<file path="config.mk">
export PLATFORM = ihp-sg13g2
export DESIGN_NAME = mcu_rstclk_ctrl
export DESIGN_NICKNAME = d
export VERILOG_FILES = /design/src/rtl/mcu_rstclk_ctrl.sv
export SDC_FILE = /design/constraint.sdc
export NUM_CORES = 1
export LEC_CHECK = 0
export BUFFER_PORTS_ARGS = -buffer_cell sg13g2_buf_2
export CORE_MARGIN = 25
export CORE_UTILIZATION = 40
export CTS_CLUSTER_SIZE = 5
export DETAILED_ROUTE_END_ITERATION = 10
export PLACE_DENSITY = 0.72
export REMOVE_ABC_BUFFERS = 1
export SYNTH_ARGS = -nofsm -noshare
export SYNTH_HDL_FRONTEND = slang
export SYNTH_SLANG_ARGS = --single-unit
</file>
<file path="constraint.sdc">
create_clock -name HCLK -period 1.1 [get_ports HCLK]
set_input_delay 0.22 -clock HCLK [delete_from_list [all_inputs] [get_ports HCLK]]
set_output_delay 0.22 -clock HCLK [all_outputs]
set_load 0.05 [all_outputs]
</file>
<file path="src/rtl/mcu_rstclk_ctrl.sv">
// mcu_rstclk_ctrl: AHB-Lite system reset/clock controller.
// Boot remap, sticky reset cause, PLL enable/lock/switch sequencer.
module mcu_rstclk_ctrl #(
  parameter int ADDR_W       = 12,
  parameter int NUM_RST_SRC  = 3,
  parameter int LOCK_TIMEOUT = 1024,
  parameter int LOCK_STABLE  = 4
) (
  input  logic                   HCLK,
  input  logic                   HRESET,
  input  logic                   HSEL,
  input  logic                   HREADY,
  input  logic                   HWRITE,
  input  logic [1:0]             HTRANS,
  input  logic [2:0]             HSIZE,
  input  logic [ADDR_W-1:0]      HADDR,
  input  logic [31:0]            HWDATA,
  output logic                   HREADYOUT,
  output logic                   HRESP,
  output logic [31:0]            HRDATA,
  input  logic                   CFG_BOOT,
  input  logic [NUM_RST_SRC-1:0] RST_SRC,
  input  logic                   PLL_LOCK,
  output logic                   PLL_EN,
  output logic                   CLK_SEL,
  output logic                   REMAP,
  output logic                   IRQ
);

  localparam int CNT_W = $clog2(LOCK_TIMEOUT + 1);
  localparam int STB_W = $clog2(LOCK_STABLE + 1);
  localparam logic [CNT_W-1:0] CNT_LAST = CNT_W'(LOCK_TIMEOUT - 1);
  localparam logic [STB_W-1:0] STB_LAST = STB_W'(LOCK_STABLE - 1);

  typedef enum logic [2:0] {
    ST_OFF     = 3'd0,
    ST_LOCKING = 3'd1,
    ST_LOCKED  = 3'd2,
    ST_RUN     = 3'd3,
    ST_FAIL    = 3'd4
  } state_e;

  logic                   act_q, act_d;
  logic                   wr_q, wr_d;
  logic [ADDR_W-1:0]      addr_q, addr_d;
  logic [2:0]             size_q, size_d;
  logic                   boot_done_q, boot_done_d;
  logic                   remap_q, remap_d;
  logic [NUM_RST_SRC-1:0] rstinfo_q, rstinfo_d;
  logic                   pllon_q, pllon_d;
  logic                   swreq_q, swreq_d;
  logic                   timeout_q, timeout_d;
  logic                   lockloss_q, lockloss_d;
  logic                   sync1_q, sync1_d;
  logic                   sync2_q, sync2_d;
  state_e                 state_q, state_d;
  logic [CNT_W-1:0]       cnt_q, cnt_d;
  logic [STB_W-1:0]       stb_q, stb_d;
  logic                   pll_en_q, pll_en_d;
  logic                   clk_sel_q, clk_sel_d;
  logic                   irq_q, irq_d;

  logic                   lock_s;
  logic                   we, rd;
  logic [3:0]             be;
  logic [ADDR_W-3:0]      widx;
  logic                   sel_remap, sel_rst, sel_ctl, sel_stat;
  logic [15:0]            rst_w1c16;
  logic [NUM_RST_SRC-1:0] rst_clr;
  logic                   set_to, set_ll;
  logic                   unused_ok;

  assign lock_s    = sync2_q;
  assign HREADYOUT = 1'b1;
  assign HRESP     = 1'b0;
  assign PLL_EN    = pll_en_q;
  assign CLK_SEL   = clk_sel_q;
  assign REMAP     = remap_q;
  assign IRQ       = irq_q;

  // Capture the address phase of a valid transfer
  always_comb begin
    act_d  = HSEL & HREADY & HTRANS[1];
    wr_d   = HWRITE;
    addr_d = HADDR;
    size_d = HSIZE;
  end

  assign we   = act_q & wr_q;
  assign rd   = act_q & ~wr_q;
  assign widx = addr_q[ADDR_W-1:2];

  assign sel_remap = (widx == (ADDR_W-2)'(0));
  assign sel_rst   = (widx == (ADDR_W-2)'(1));
  assign sel_ctl   = (widx == (ADDR_W-2)'(2));
  assign sel_stat  = (widx == (ADDR_W-2)'(3));

  // Byte lanes of the data phase from registered size/address
  always_comb begin
    be = 4'b1111;
    if (size_q == 3'd0) begin
      be = 4'b0001 << addr_q[1:0];
    end else if (size_q == 3'd1) begin
      be = addr_q[1] ? 4'b1100 : 4'b0011;
    end
  end

  assign rst_w1c16 = HWDATA[15:0] & {{8{be[1]}}, {8{be[0]}}};
  assign rst_clr   = (we && sel_rst) ? rst_w1c16[NUM_RST_SRC-1:0] : '0;
  assign unused_ok = ^{HTRANS[0], HWDATA, rst_w1c16, be};

  // Read mux from the registered data-phase address
  always_comb begin
    HRDATA = '0;
    if (rd) begin
      unique case (1'b1)
        sel_remap: HRDATA = {31'd0, remap_q};
        sel_rst:   HRDATA = 32'(rstinfo_q);
        sel_ctl:   HRDATA = {23'd0, swreq_q, 7'd0, pllon_q};
        sel_stat:  HRDATA = {22'd0, lockloss_q, timeout_q, 3'd0,
                             state_q, clk_sel_q, lock_s};
        default:   HRDATA = '0;
      endcase
    end
  end

  // PLL sequencer next state, lock/timeout counters
  always_comb begin
    state_d = state_q;
    cnt_d   = '0;
    stb_d   = '0;
    set_to  = 1'b0;
    set_ll  = 1'b0;
    case (state_q)
      ST_OFF: begin
        if (pllon_q) state_d = ST_LOCKING;
      end
      ST_LOCKING: begin
        cnt_d = (cnt_q == '1) ? cnt_q : cnt_q + CNT_W'(1);
        if (lock_s) begin
          stb_d = (stb_q == '1) ? stb_q : stb_q + STB_W'(1);
        end
        if (!pllon_q) begin
          state_d = ST_OFF;
        end else if (lock_s && stb_q == STB_LAST) begin
          state_d = ST_LOCKED;
        end else if (cnt_q == CNT_LAST) begin
          state_d = ST_FAIL;
          set_to  = 1'b1;
        end
      end
      ST_LOCKED: begin
        if (!pllon_q) begin
          state_d = ST_OFF;
        end else if (!lock_s) begin
          state_d = ST_LOCKING;
        end else if (swreq_q) begin
          state_d = ST_RUN;
        end
      end
      ST_RUN: begin
        if (!lock_s) begin
          state_d = ST_LOCKING;
          set_ll  = 1'b1;
        end else if (!swreq_q) begin
          state_d = ST_LOCKED;
        end
      end
      ST_FAIL: begin
        if (!timeout_q) state_d = ST_OFF;
      end
      default: state_d = ST_OFF;
    endcase
  end

  // Bus-visible registers, status flags and output decodes
  always_comb begin
    boot_done_d = 1'b1;
    remap_d     = remap_q;
    if (!boot_done_q) remap_d = CFG_BOOT;
    if (we && sel_remap && be[0]) remap_d = HWDATA[0];

    rstinfo_d = (rstinfo_q & ~rst_clr) | RST_SRC;

    pllon_d = pllon_q;
    swreq_d = swreq_q;
    if (we && sel_ctl && be[0] && state_q != ST_FAIL &&
        (HWDATA[0] || !clk_sel_q)) begin
      pllon_d = HWDATA[0];
    end
    if (we && sel_ctl && be[1]) swreq_d = HWDATA[8];

    timeout_d  = timeout_q;
    lockloss_d = lockloss_q;
    if (we && sel_stat && be[1]) begin
      if (HWDATA[8]) timeout_d  = 1'b0;
      if (HWDATA[9]) lockloss_d = 1'b0;
    end
    if (set_to) begin
      timeout_d = 1'b1;
      pllon_d   = 1'b0;
    end
    if (set_ll) begin
      lockloss_d = 1'b1;
      swreq_d    = 1'b0;
    end

    irq_d     = timeout_d | lockloss_d;
    pll_en_d  = (state_d == ST_LOCKING) || (state_d == ST_LOCKED) ||
                (state_d == ST_RUN);
    clk_sel_d = (state_d == ST_RUN);
    sync1_d   = PLL_LOCK;
    sync2_d   = sync1_q;
  end

  // State register with synchronous reset
  always_ff @(posedge HCLK) begin
    if (HRESET) begin
      act_q       <= 1'b0;
      wr_q        <= 1'b0;
      addr_q      <= '0;
      size_q      <= '0;
      boot_done_q <= 1'b0;
      remap_q     <= 1'b0;
      rstinfo_q   <= '0;
      pllon_q     <= 1'b0;
      swreq_q     <= 1'b0;
      timeout_q   <= 1'b0;
      lockloss_q  <= 1'b0;
      sync1_q     <= 1'b0;
      sync2_q     <= 1'b0;
      state_q     <= ST_OFF;
      cnt_q       <= '0;
      stb_q       <= '0;
      pll_en_q    <= 1'b0;
      clk_sel_q   <= 1'b0;
      irq_q       <= 1'b0;
    end else begin
      act_q       <= act_d;
      wr_q        <= wr_d;
      addr_q      <= addr_d;
      size_q      <= size_d;
      boot_done_q <= boot_done_d;
      remap_q     <= remap_d;
      rstinfo_q   <= rstinfo_d;
      pllon_q     <= pllon_d;
      swreq_q     <= swreq_d;
      timeout_q   <= timeout_d;
      lockloss_q  <= lockloss_d;
      sync1_q     <= sync1_d;
      sync2_q     <= sync2_d;
      state_q     <= state_d;
      cnt_q       <= cnt_d;
      stb_q       <= stb_d;
      pll_en_q    <= pll_en_d;
      clk_sel_q   <= clk_sel_d;
      irq_q       <= irq_d;
    end
  end

endmodule

</file>
==> impl_metrics.ini, run 1 <==
[status]
status = finished with violations
violations = negative setup slack

[timing]
min_period_ps = 1380
tightest_slew_ps = 239
finalHoldViolCount = 0
fin_crit_sh_pct = 126
skew_ps = 8.79
fin_ws_ps = -283
slew_viol_final = 0
fmax_mhz = 723
setup_viol = 15
hold_ws_ps = 132
fanout_violations = 0
rsz0062_at_grt = yes
setup_tns_ps = -2180
maxSlewHeadroom_pct = 90.5

[power_and_ir_drop]
irDropWorstVdd_mv = 5.87
p_comb_share_pct = 7.5
seq_power_share_pct = 72.6
powerDensity_nw_per_um2 = 606
p_clk_share_pct = 19.9
p_sw_uw = 546
total_power_uw = 3320
internal_power_uw = 2770
leakage_uw = 0.308
sw_frac_of_total_pct = 16.5

[cells_and_area]
area_growth_pct = 30.0
layout_common_cells = 49 x tiehi, 47 x dfrbpq_1, 40 x buf_2
drive_gt1_share_pct = 19.7
final_cells = 381
final_nets = 442
diodes = 0
fill_cells = 562
final_common_cell = tiehi

[logic_synthesis]
synth_warnings = 1
synthTopCellsByArea = dfrbpq_1 56%, buf_1 5.3%, nor2b_1 5.2%
syn_avg_cell_area_um2 = 16.6
synth_top_area_share_pct = 55.8
syn-instance-count = 254
ys_types = 28
synth_top_area_cell = dfrbpq_1
synth_area_um2 = 4210
yosysSeqAreaShare_pct = 55.8
ys_ff_latch = 48

[floorplanning]
n_tap_cell = 0
die-area_um2 = 23300
die_h_um = 153
rows = 26
core_area_um2 = 10000
start_util_pct = 42.1
die_w_um = 153
io_pins = 97

[setup_path]
path_max_fanout = 3
crit_chain = or4_1 > nor3_2 > nand2_2 > buf_4 > nor3_2 > buf_8
path_common_cell = nor3_2
crit_path_end_kind = output port
reg2reg_depth = 7
crit_type = reg2out
arrival_ps = 1160
start_kind = flop
r2r-end = IRQ$_SDFF_PP0_
rr_startpoint = addr_q[11]$_SDFF_PP0_
cp_data_required_time_ps = 880
critical-path-max-stage-delay_ps = 220
cp_num_buf_inv = 2
r2r_slack_ps = -90
cp_slowest_cell = or4_1
worst_path_dominant_cell_family = simple AND/OR/NAND/NOR gates

[clock_tree]
clk_latency_ps = 230
cts_tree = done
clock_path_buffers = 2
cts_hold_buf = 0
root_buffer = buf_4
path_clk_slew_ps = 50
cts_buffers = 9
clock-sinks = 48
htreeDepth = 3

[routing]
vias = 1810
viasPerCell = 4.75
wl_um = 8030
ant_nets = 0
remaining_drc_errors = 0
first_pass_iters = 4
drt_iter0_markers = 95
wl_per_cell_um = 21.1

[flow_run]
drv_cap = 0

[placed_design]
dp.cells = 363
portBuffers = 41
gp_congestion = 0.495
hpwlAfterDp_um = 6480

[hold_path]
hold_depth = 2
hp-class = in2reg
min-delay-start = HADDR[0]
hold_end = addr_q[0]$_SDFF_PP0_

[grt]
gr-total-overflow = 0
grt_pass1_wl_um = 12200
track_usage_pct = 4.74
grt_start_max_net_pins = 9
grt_pass1_vias = 1890
grt_antenna_before_repair = 0
==> flip-flops by register name, summed over array words and instances, names as in the netlist <==
name and cells:
IRQ 1, wr_q 1, CLK_SEL 1, cnt_q 11, lock_s 1, size_q 3, state_q 3, boot_done_q 1
sync1_q 1, act_q 1, pllon_q 1, REMAP 1, PLL_EN 1, swreq_q 1, addr_q 12, stb_q 3
timeout_q 1, rstinfo_q 3, lockloss_q 1
==> cells by family (layout without fill, tap and decap cells) <==
kind of cell              count (synthesis)  in the layout  synth area share [%]
AOI/OAI and AO/OA                        35             35                  7.83
muxes                                     7              7                  3.01
buffers and inverters                    53            107                  8.27
and+or+nand+nor                         104            104                  23.0
DFF                                      48             48                  55.8
xor gates and xnor gates                  5              5                  1.72
other                                     2             75                 0.345
==> synth_stat cells <==
master     n
dfrbpq_1  48
buf_1     31
nor2b_1   24
nor2_1    22
inv_1     21
a21oi_1   16
o21ai_1   14
nand2_1   11
nand3_1   10
nor3_1     8
and2_1     7
mux2_1     7
nand4_1    5
a22oi_1    4
and4_1     3
nand3b_1   3
xor2_1     3
and3_1     2
and4_2     2
nand2b_1   2
nor3_2     2
or4_1      2
xnor2_1    2
a221oi_1   1
buf_2      1
nor4_1     1
tiehi      1
tielo      1
==> how the worst max path moves through the flow <==
stage / from / to / slack, ps / depth (start not counted)
4_1_cts: addr_q[9]$_SDFF_PP0_ / HRDATA[0] / -300 / 6
3_5_place_dp: addr_q[4]$_SDFF_PP0_ / HRDATA[1] / -120 / 6
2_1_floorplan: addr_q[4]$_SDFF_PP0_ / HRDATA[3] / -320 / 4
6_report: addr_q[11]$_SDFF_PP0_ / HRDATA[3] / -280 / 6
3_3_place_gp: addr_q[4]$_SDFF_PP0_ / HRDATA[1] / -100 / 6
5_1_grt: addr_q[11]$_SDFF_PP0_ / HRDATA[3] / -380 / 6
==> per-stage QoR <==
stage	setup slack [ps]	cell area, µm²	util (%)
3_3_place_gp	-101	5090	50.9
6_report	-283	5480	54.8
3_5_place_dp	-120	5090	50.9
2_1_floorplan	-324	4510	-
5_1_grt	-383	5480	54.8
4_1_cts	-303	5400	54.0
==> power groups by stage <==
| stage | registers (µW) | clock network, µW | logic [µW] |
|---|---|---|---|
| 5_1_grt | 2410 | 750 | 270 |
| 3_3_place_gp | 2440 | 0 | 228 |
| 2_1_floorplan | 2440 | 0 | 159 |
| 3_5_place_dp | 2440 | 0 | 230 |
| 6_report | 2410 | 661 | 248 |
| 4_1_cts | 2410 | 690 | 235 |
==> routing by layer <==
layer	wire length [µm]	vias up	GRT usage [%]
Metal5	0	-	0
Metal4	40	0	0
Metal1	-	1037	-
Metal2	4470	759	12.2
Metal3	3520	14	7.32
==> timing repair <==
action | CTS | global route
setup buffers | 5 | 4
cloned | 0 | 0
endpoints found under the setup margin | 16 | 24
gates resized for setup | 23 | 9
pin swaps | 16 | 12
==> area by class of cell <==
| cell class | instances | area [µm²] | area share, % |
|---|---|---|---|
| Clock buffer | 9 | 131 | 2.39 |
| Inverter | 21 | 116 | 2.12 |
| Multi-Input combinational cell | 151 | 1550 | 28.4 |
| Sequential cell | 48 | 2350 | 43.0 |
| Tie cell | 75 | 544 | 9.94 |
| Timing Repair Buffer | 77 | 777 | 14.2 |
Power figures use the tool's default switching activity.
==> run 2, diff against run 1 <==
Settings changed: BUFFER_PORTS_ARGS -buffer_cell sg13g2_buf_2 to default, DONT_BUFFER_PORTS from default to 1, PLACE_DENSITY 0.72 to 0.61.
==> impl_metrics.ini, run 2 (synthesized netlist as in run 1, its figures left out) <==
[status]
status = finished with violations
violations = negative setup slack

[setup_path]
cp_data_required_time_ps = 880
crit_cells = 6
cp_slowest_cell = or4_1
crit_type = reg2out
arrival_ps = 1160
crit_chain = or4_1 > nor3_2 > nand2_2 > buf_1 > nor2_2 > buf_8
reg2reg_depth = 7
rr_startpoint = addr_q[9]$_SDFF_PP0_
critical-path-max-stage-delay_ps = 230
r2r_slack_ps = -100
start_kind = flop
worst_path_dominant_cell_family = simple AND/OR/NAND/NOR gates
crit_path_end_kind = output port
cp_num_buf_inv = 2
path_max_fanout = 5
r2r-end = IRQ$_SDFF_PP0_

[floorplanning]
die_w_um = 153
core_area_um2 = 10000
start_util_pct = 42.1
n_tap_cell = 0
die_h_um = 153
rows = 26
io_pins = 97
die-area_um2 = 23300

[power_and_ir_drop]
leakage_uw = 0.328
powerDensity_nw_per_um2 = 645
irDropWorstVdd_mv = 7.41

[grt]
grt_pass1_wl_um = 11300
gr-total-overflow = 0
track_usage_pct = 4.46
grt_start_max_net_pins = 31
grt_antenna_before_repair = 0
grt_pass1_vias = 1787

[placed_design]
gp_congestion = 0.520
dp.cells = 324
dpl_cell_area_um2 = 4810
hpwlAfterDp_um = 5900
portBuffers = 0

[timing]
fmax_mhz = 723
fin_crit_sh_pct = 126
skew_ps = 10.5
hold_ws_ps = 35.3
fanout_violations = 0
setup_viol = 13
setup_tns_ps = -2120
tightest_slew_ps = 242
slew_viol_final = 0
rsz0062_at_grt = yes
maxSlewHeadroom_pct = 90.4
finalHoldViolCount = 0
min_period_ps = 1380
fin_ws_ps = -284

[routing]
drt_iter0_markers = 105
ant_nets = 0
wirelength_metal2_um = 3680
viasPerCell = 5.00
metal3_length_um = 3540
remaining_drc_errors = 0
first_pass_iters = 4
wl_um = 7270
metal4_length_um = 29
wl_per_cell_um = 21.6
vias = 1685

[cells_and_area]
final_nets = 398
final_cells = 337
drive_gt1_share_pct = 9.50
fill_cells = 585
final_common_cell = tiehi
largestRegisters = addr_q: 12 flops, cnt_q: 11 flops
diodes = 0
postLayoutCoreUtil_pct = 50.7
largest_register = addr_q
layout_common_cells = 49 x tiehi, 47 x dfrbpq_1, 26 x tielo
area_growth_pct = 20.2
final_area_um2 = 5070
largest_register_ffs = 12

[clock_tree]
path_clk_slew_ps = 50
htreeDepth = 3
clock_path_buffers = 2
cts_buffers = 9
clk_latency_ps = 240
cts_hold_buf = 0
cts_tree = done
root_buffer = buf_4
clock-sinks = 48

[hold_path]
hp-class = in2reg
hold_end = addr_q[3]$_SDFF_PP0_
hold_depth = 1
min-delay-start = HRESET

[flow_run]
drv_cap = 0
[run 2: changes by cell type in the layout (fill, tap and decap cells not counted), moves of 2 or more]
cell    before  now
buf_1       27   22
buf_2       40    2
nor2_1      19   21
nor2_2       3    1
[run 2: worst max path at each step]
stage	slack, ps	endpoint	start
after floorplan	-320	HRDATA[3]	addr_q[4]$_SDFF_PP0_
after global placement	-100	HRDATA[3]	addr_q[4]$_SDFF_PP0_
after detailed placement	-100	HRDATA[3]	addr_q[4]$_SDFF_PP0_
after CTS	-320	HRDATA[0]	addr_q[7]$_SDFF_PP0_
after global routing	-390	HRDATA[2]	addr_q[9]$_SDFF_PP0_
final	-280	HRDATA[1]	addr_q[9]$_SDFF_PP0_
[run 2: final cells by class]
cell class,count,area [µm²],share of cell area (%)
clock buffers,9,131,2.58
multi-input cells,151,1540,30.4
repair buffers,33,381,7.52
flip-flops and latches,48,2350,46.5
tie cells,75,544,10.7
inverters,21,114,2.26
[run 2: worst register-to-register path, delay by kind of cell, from the launching register on]
family	cells	stage delay, ps
and+or+nand+nor	3	470
AOI/OAI and AO/OA	2	260
DFF	1	170
buffers and inverters	2	200
[run 2: stage by stage]
step | power (µW) | setup WS [ps]
CTS | 3290 | -317
finish | 3270 | -284
floorplan | 2600 | -324
global placement | 2620 | -97.9
detailed placement | 2620 | -95.9
global route | 3390 | -386
[run 2: report_power, final]
group	total (µW)	switching, µW	internal (µW)
combinational	193	150	42.9
sequential	2410	13.6	2400
clock	665	364	301
[run 2: metal layers]
metal   track usage (%)  share of wire [%]
Metal3             7.70                 49
Metal2             10.4                 51
Metal5                0              0.096
Metal4                0               0.40
[run 2: timing repair]
item                                    CTS  global route
pin swaps                                13            12
gates resized for setup                   4            11
cloned                                    0             0
endpoints found under the setup margin   22            23
hold endpoints to repair                  0             0
setup buffers                             3             2
==> run 3, diff against run 2 <==
Settings changed: PLACE_DENSITY 0.61 to 0.58.
Clock period 1.1 ns to 1.5 ns, I/O delays scaled along.
==> impl_metrics.ini, run 3 (synthesized netlist as in run 1, its figures left out) <==
[timing]
min_period_ps = 1510
tightest_slew_ps = 281
fmax_mhz = 661
rsz0062_at_grt = yes
setup_viol = 1
fin_crit_sh_pct = 101
fanout_violations = 0
fin_ws_ps = -12.4
maxSlewHeadroom_pct = 88.8
setup_tns_ps = -12.4
slew_viol_final = 0
skew_ps = 6.30
finalHoldViolCount = 0

[clock_tree]
cts_tree = done
clock_path_buffers = 2
cts_buffers = 9
clk_latency_ps = 230
clock-sinks = 48
path_clk_slew_ps = 50
root_buffer = buf_4
htreeDepth = 3

[routing]
first_pass_iters = 4
wl_per_cell_um = 23.1
remaining_drc_errors = 0
viasPerCell = 4.90
drt_iter0_markers = 139
wl_um = 7350
ant_nets = 0
vias = 1559

[status]
violations = negative setup slack
status = finished with violations

[floorplanning]
die-area_um2 = 23300
core_area_um2 = 10000
die_h_um = 153
start_util_pct = 42.1
die_w_um = 153
rows = 26
n_tap_cell = 0
io_pins = 97

[setup_path]
crit_type = reg2out
rr_startpoint = addr_q[6]$_SDFF_PP0_
critPathCapture = HRDATA[1]
start_kind = flop
crit_path_end_kind = output port
r2r_slack_ps = 280
reg2reg_depth = 7
arrival_ps = 1210
cp_data_required_time_ps = 1200
path_max_fanout = 5
cp-startpoint = addr_q[6]$_SDFF_PP0_
r2r-end = IRQ$_SDFF_PP0_

[hold_path]
hp-class = in2reg

[cells_and_area]
final_common_cell = tiehi
area_growth_pct = 15.9
layout_common_cells = 49 x tiehi, 48 x dfrbpq_1, 26 x tielo
largest_register = addr_q
largest_register_ffs = 12
drive_gt1_share_pct = 9.43
diodes = 0
final_nets = 379
largestRegisters = addr_q: 12 flops, cnt_q: 11 flops

[grt]
grt_pass1_vias = 1754
grt_pass1_wl_um = 11300
grt_start_max_net_pins = 31
grt_antenna_before_repair = 0
gr-total-overflow = 0
track_usage_pct = 4.45

[placed_design]
post-place-ws_ps = 106
portBuffers = 0
gp_congestion = 0.496
hpwlAfterDp_um = 5820

[power_and_ir_drop]
irDropWorstVdd_mv = 3.69
leakage_uw = 0.332
powerDensity_nw_per_um2 = 490

[flow_run]
drv_cap = 0
## run 3: changes by cell type in the layout (fill, tap and decap cells not counted), sizes merged
| cell | change |
|---|---|
| buf | -19 |
## run 3: how the worst min path moves through the flow
| stage | to | cells past startpoint | from |
|---|---|---|---|
| floorplan | lock_s$_SDFF_PP0_ | 1 | sync1_q$_SDFF_PP0_ |
| global placement | lock_s$_SDFF_PP0_ | 1 | sync1_q$_SDFF_PP0_ |
| detailed placement | lock_s$_SDFF_PP0_ | 1 | sync1_q$_SDFF_PP0_ |
| CTS | addr_q[6]$_SDFF_PP0_ | 1 | HRESET |
| global route | addr_q[6]$_SDFF_PP0_ | 1 | HRESET |
| finish | addr_q[0]$_SDFF_PP0_ | 1 | HRESET |
## run 3: per-layer routing
layer | routed length [µm] | GRT usage (%)
Metal2 | 3930 | 10.4
Metal4 | 48 | 0
Metal5 | 0 | 0
Metal3 | 3380 | 7.63
## run 3: cell type report
class,instances,area (µm²)
Sequential cell,48,2350
Tie cell,75,544
Multi-Input combinational cell,151,1540
Timing Repair Buffer,14,205
Fill cell,606,5120
Inverter,21,114
Clock buffer,9,131
## run 3: worst max-delay path, cell delays in order (launching register included)
cell	delay [ps]
dfrbpq_1	180
or4_1	240
nor3_2	150
nand2_2	150
buf_1	110
nor2_2	70
buf_8	100
## run 3: metrics by stage
step / util [%] / instance area [µm²] / hold slack, ps / total power, µW / cells
finish: 48.8 / 4880 / 119 / 2390 / 318
global route: 48.8 / 4880 / 97.8 / 2480 / 318
CTS: 47.9 / 4790 / 111 / 2410 / 316
detailed placement: 46.0 / 4600 / 253 / 1920 / 304
global placement: 46.0 / 4600 / 254 / 1910 / 304
floorplan: - / 4510 / 243 / 1900 / 295
## run 3: what timing repair did
action                                  4_1_cts  5_1_grt
cloned                                        0        0
resized for setup                             7       14
endpoints found under the setup margin        6        7
pin swaps                                     2        5
hold buffers                                  0        0
setup buffers                                 3        2
## run 3: report_power, final
| part | internal, µW | switching [µW] |
|---|---|---|
| combinational | 29.1 | 109 |
| clock | 221 | 264 |
| sequential | 1760 | 10.5 |
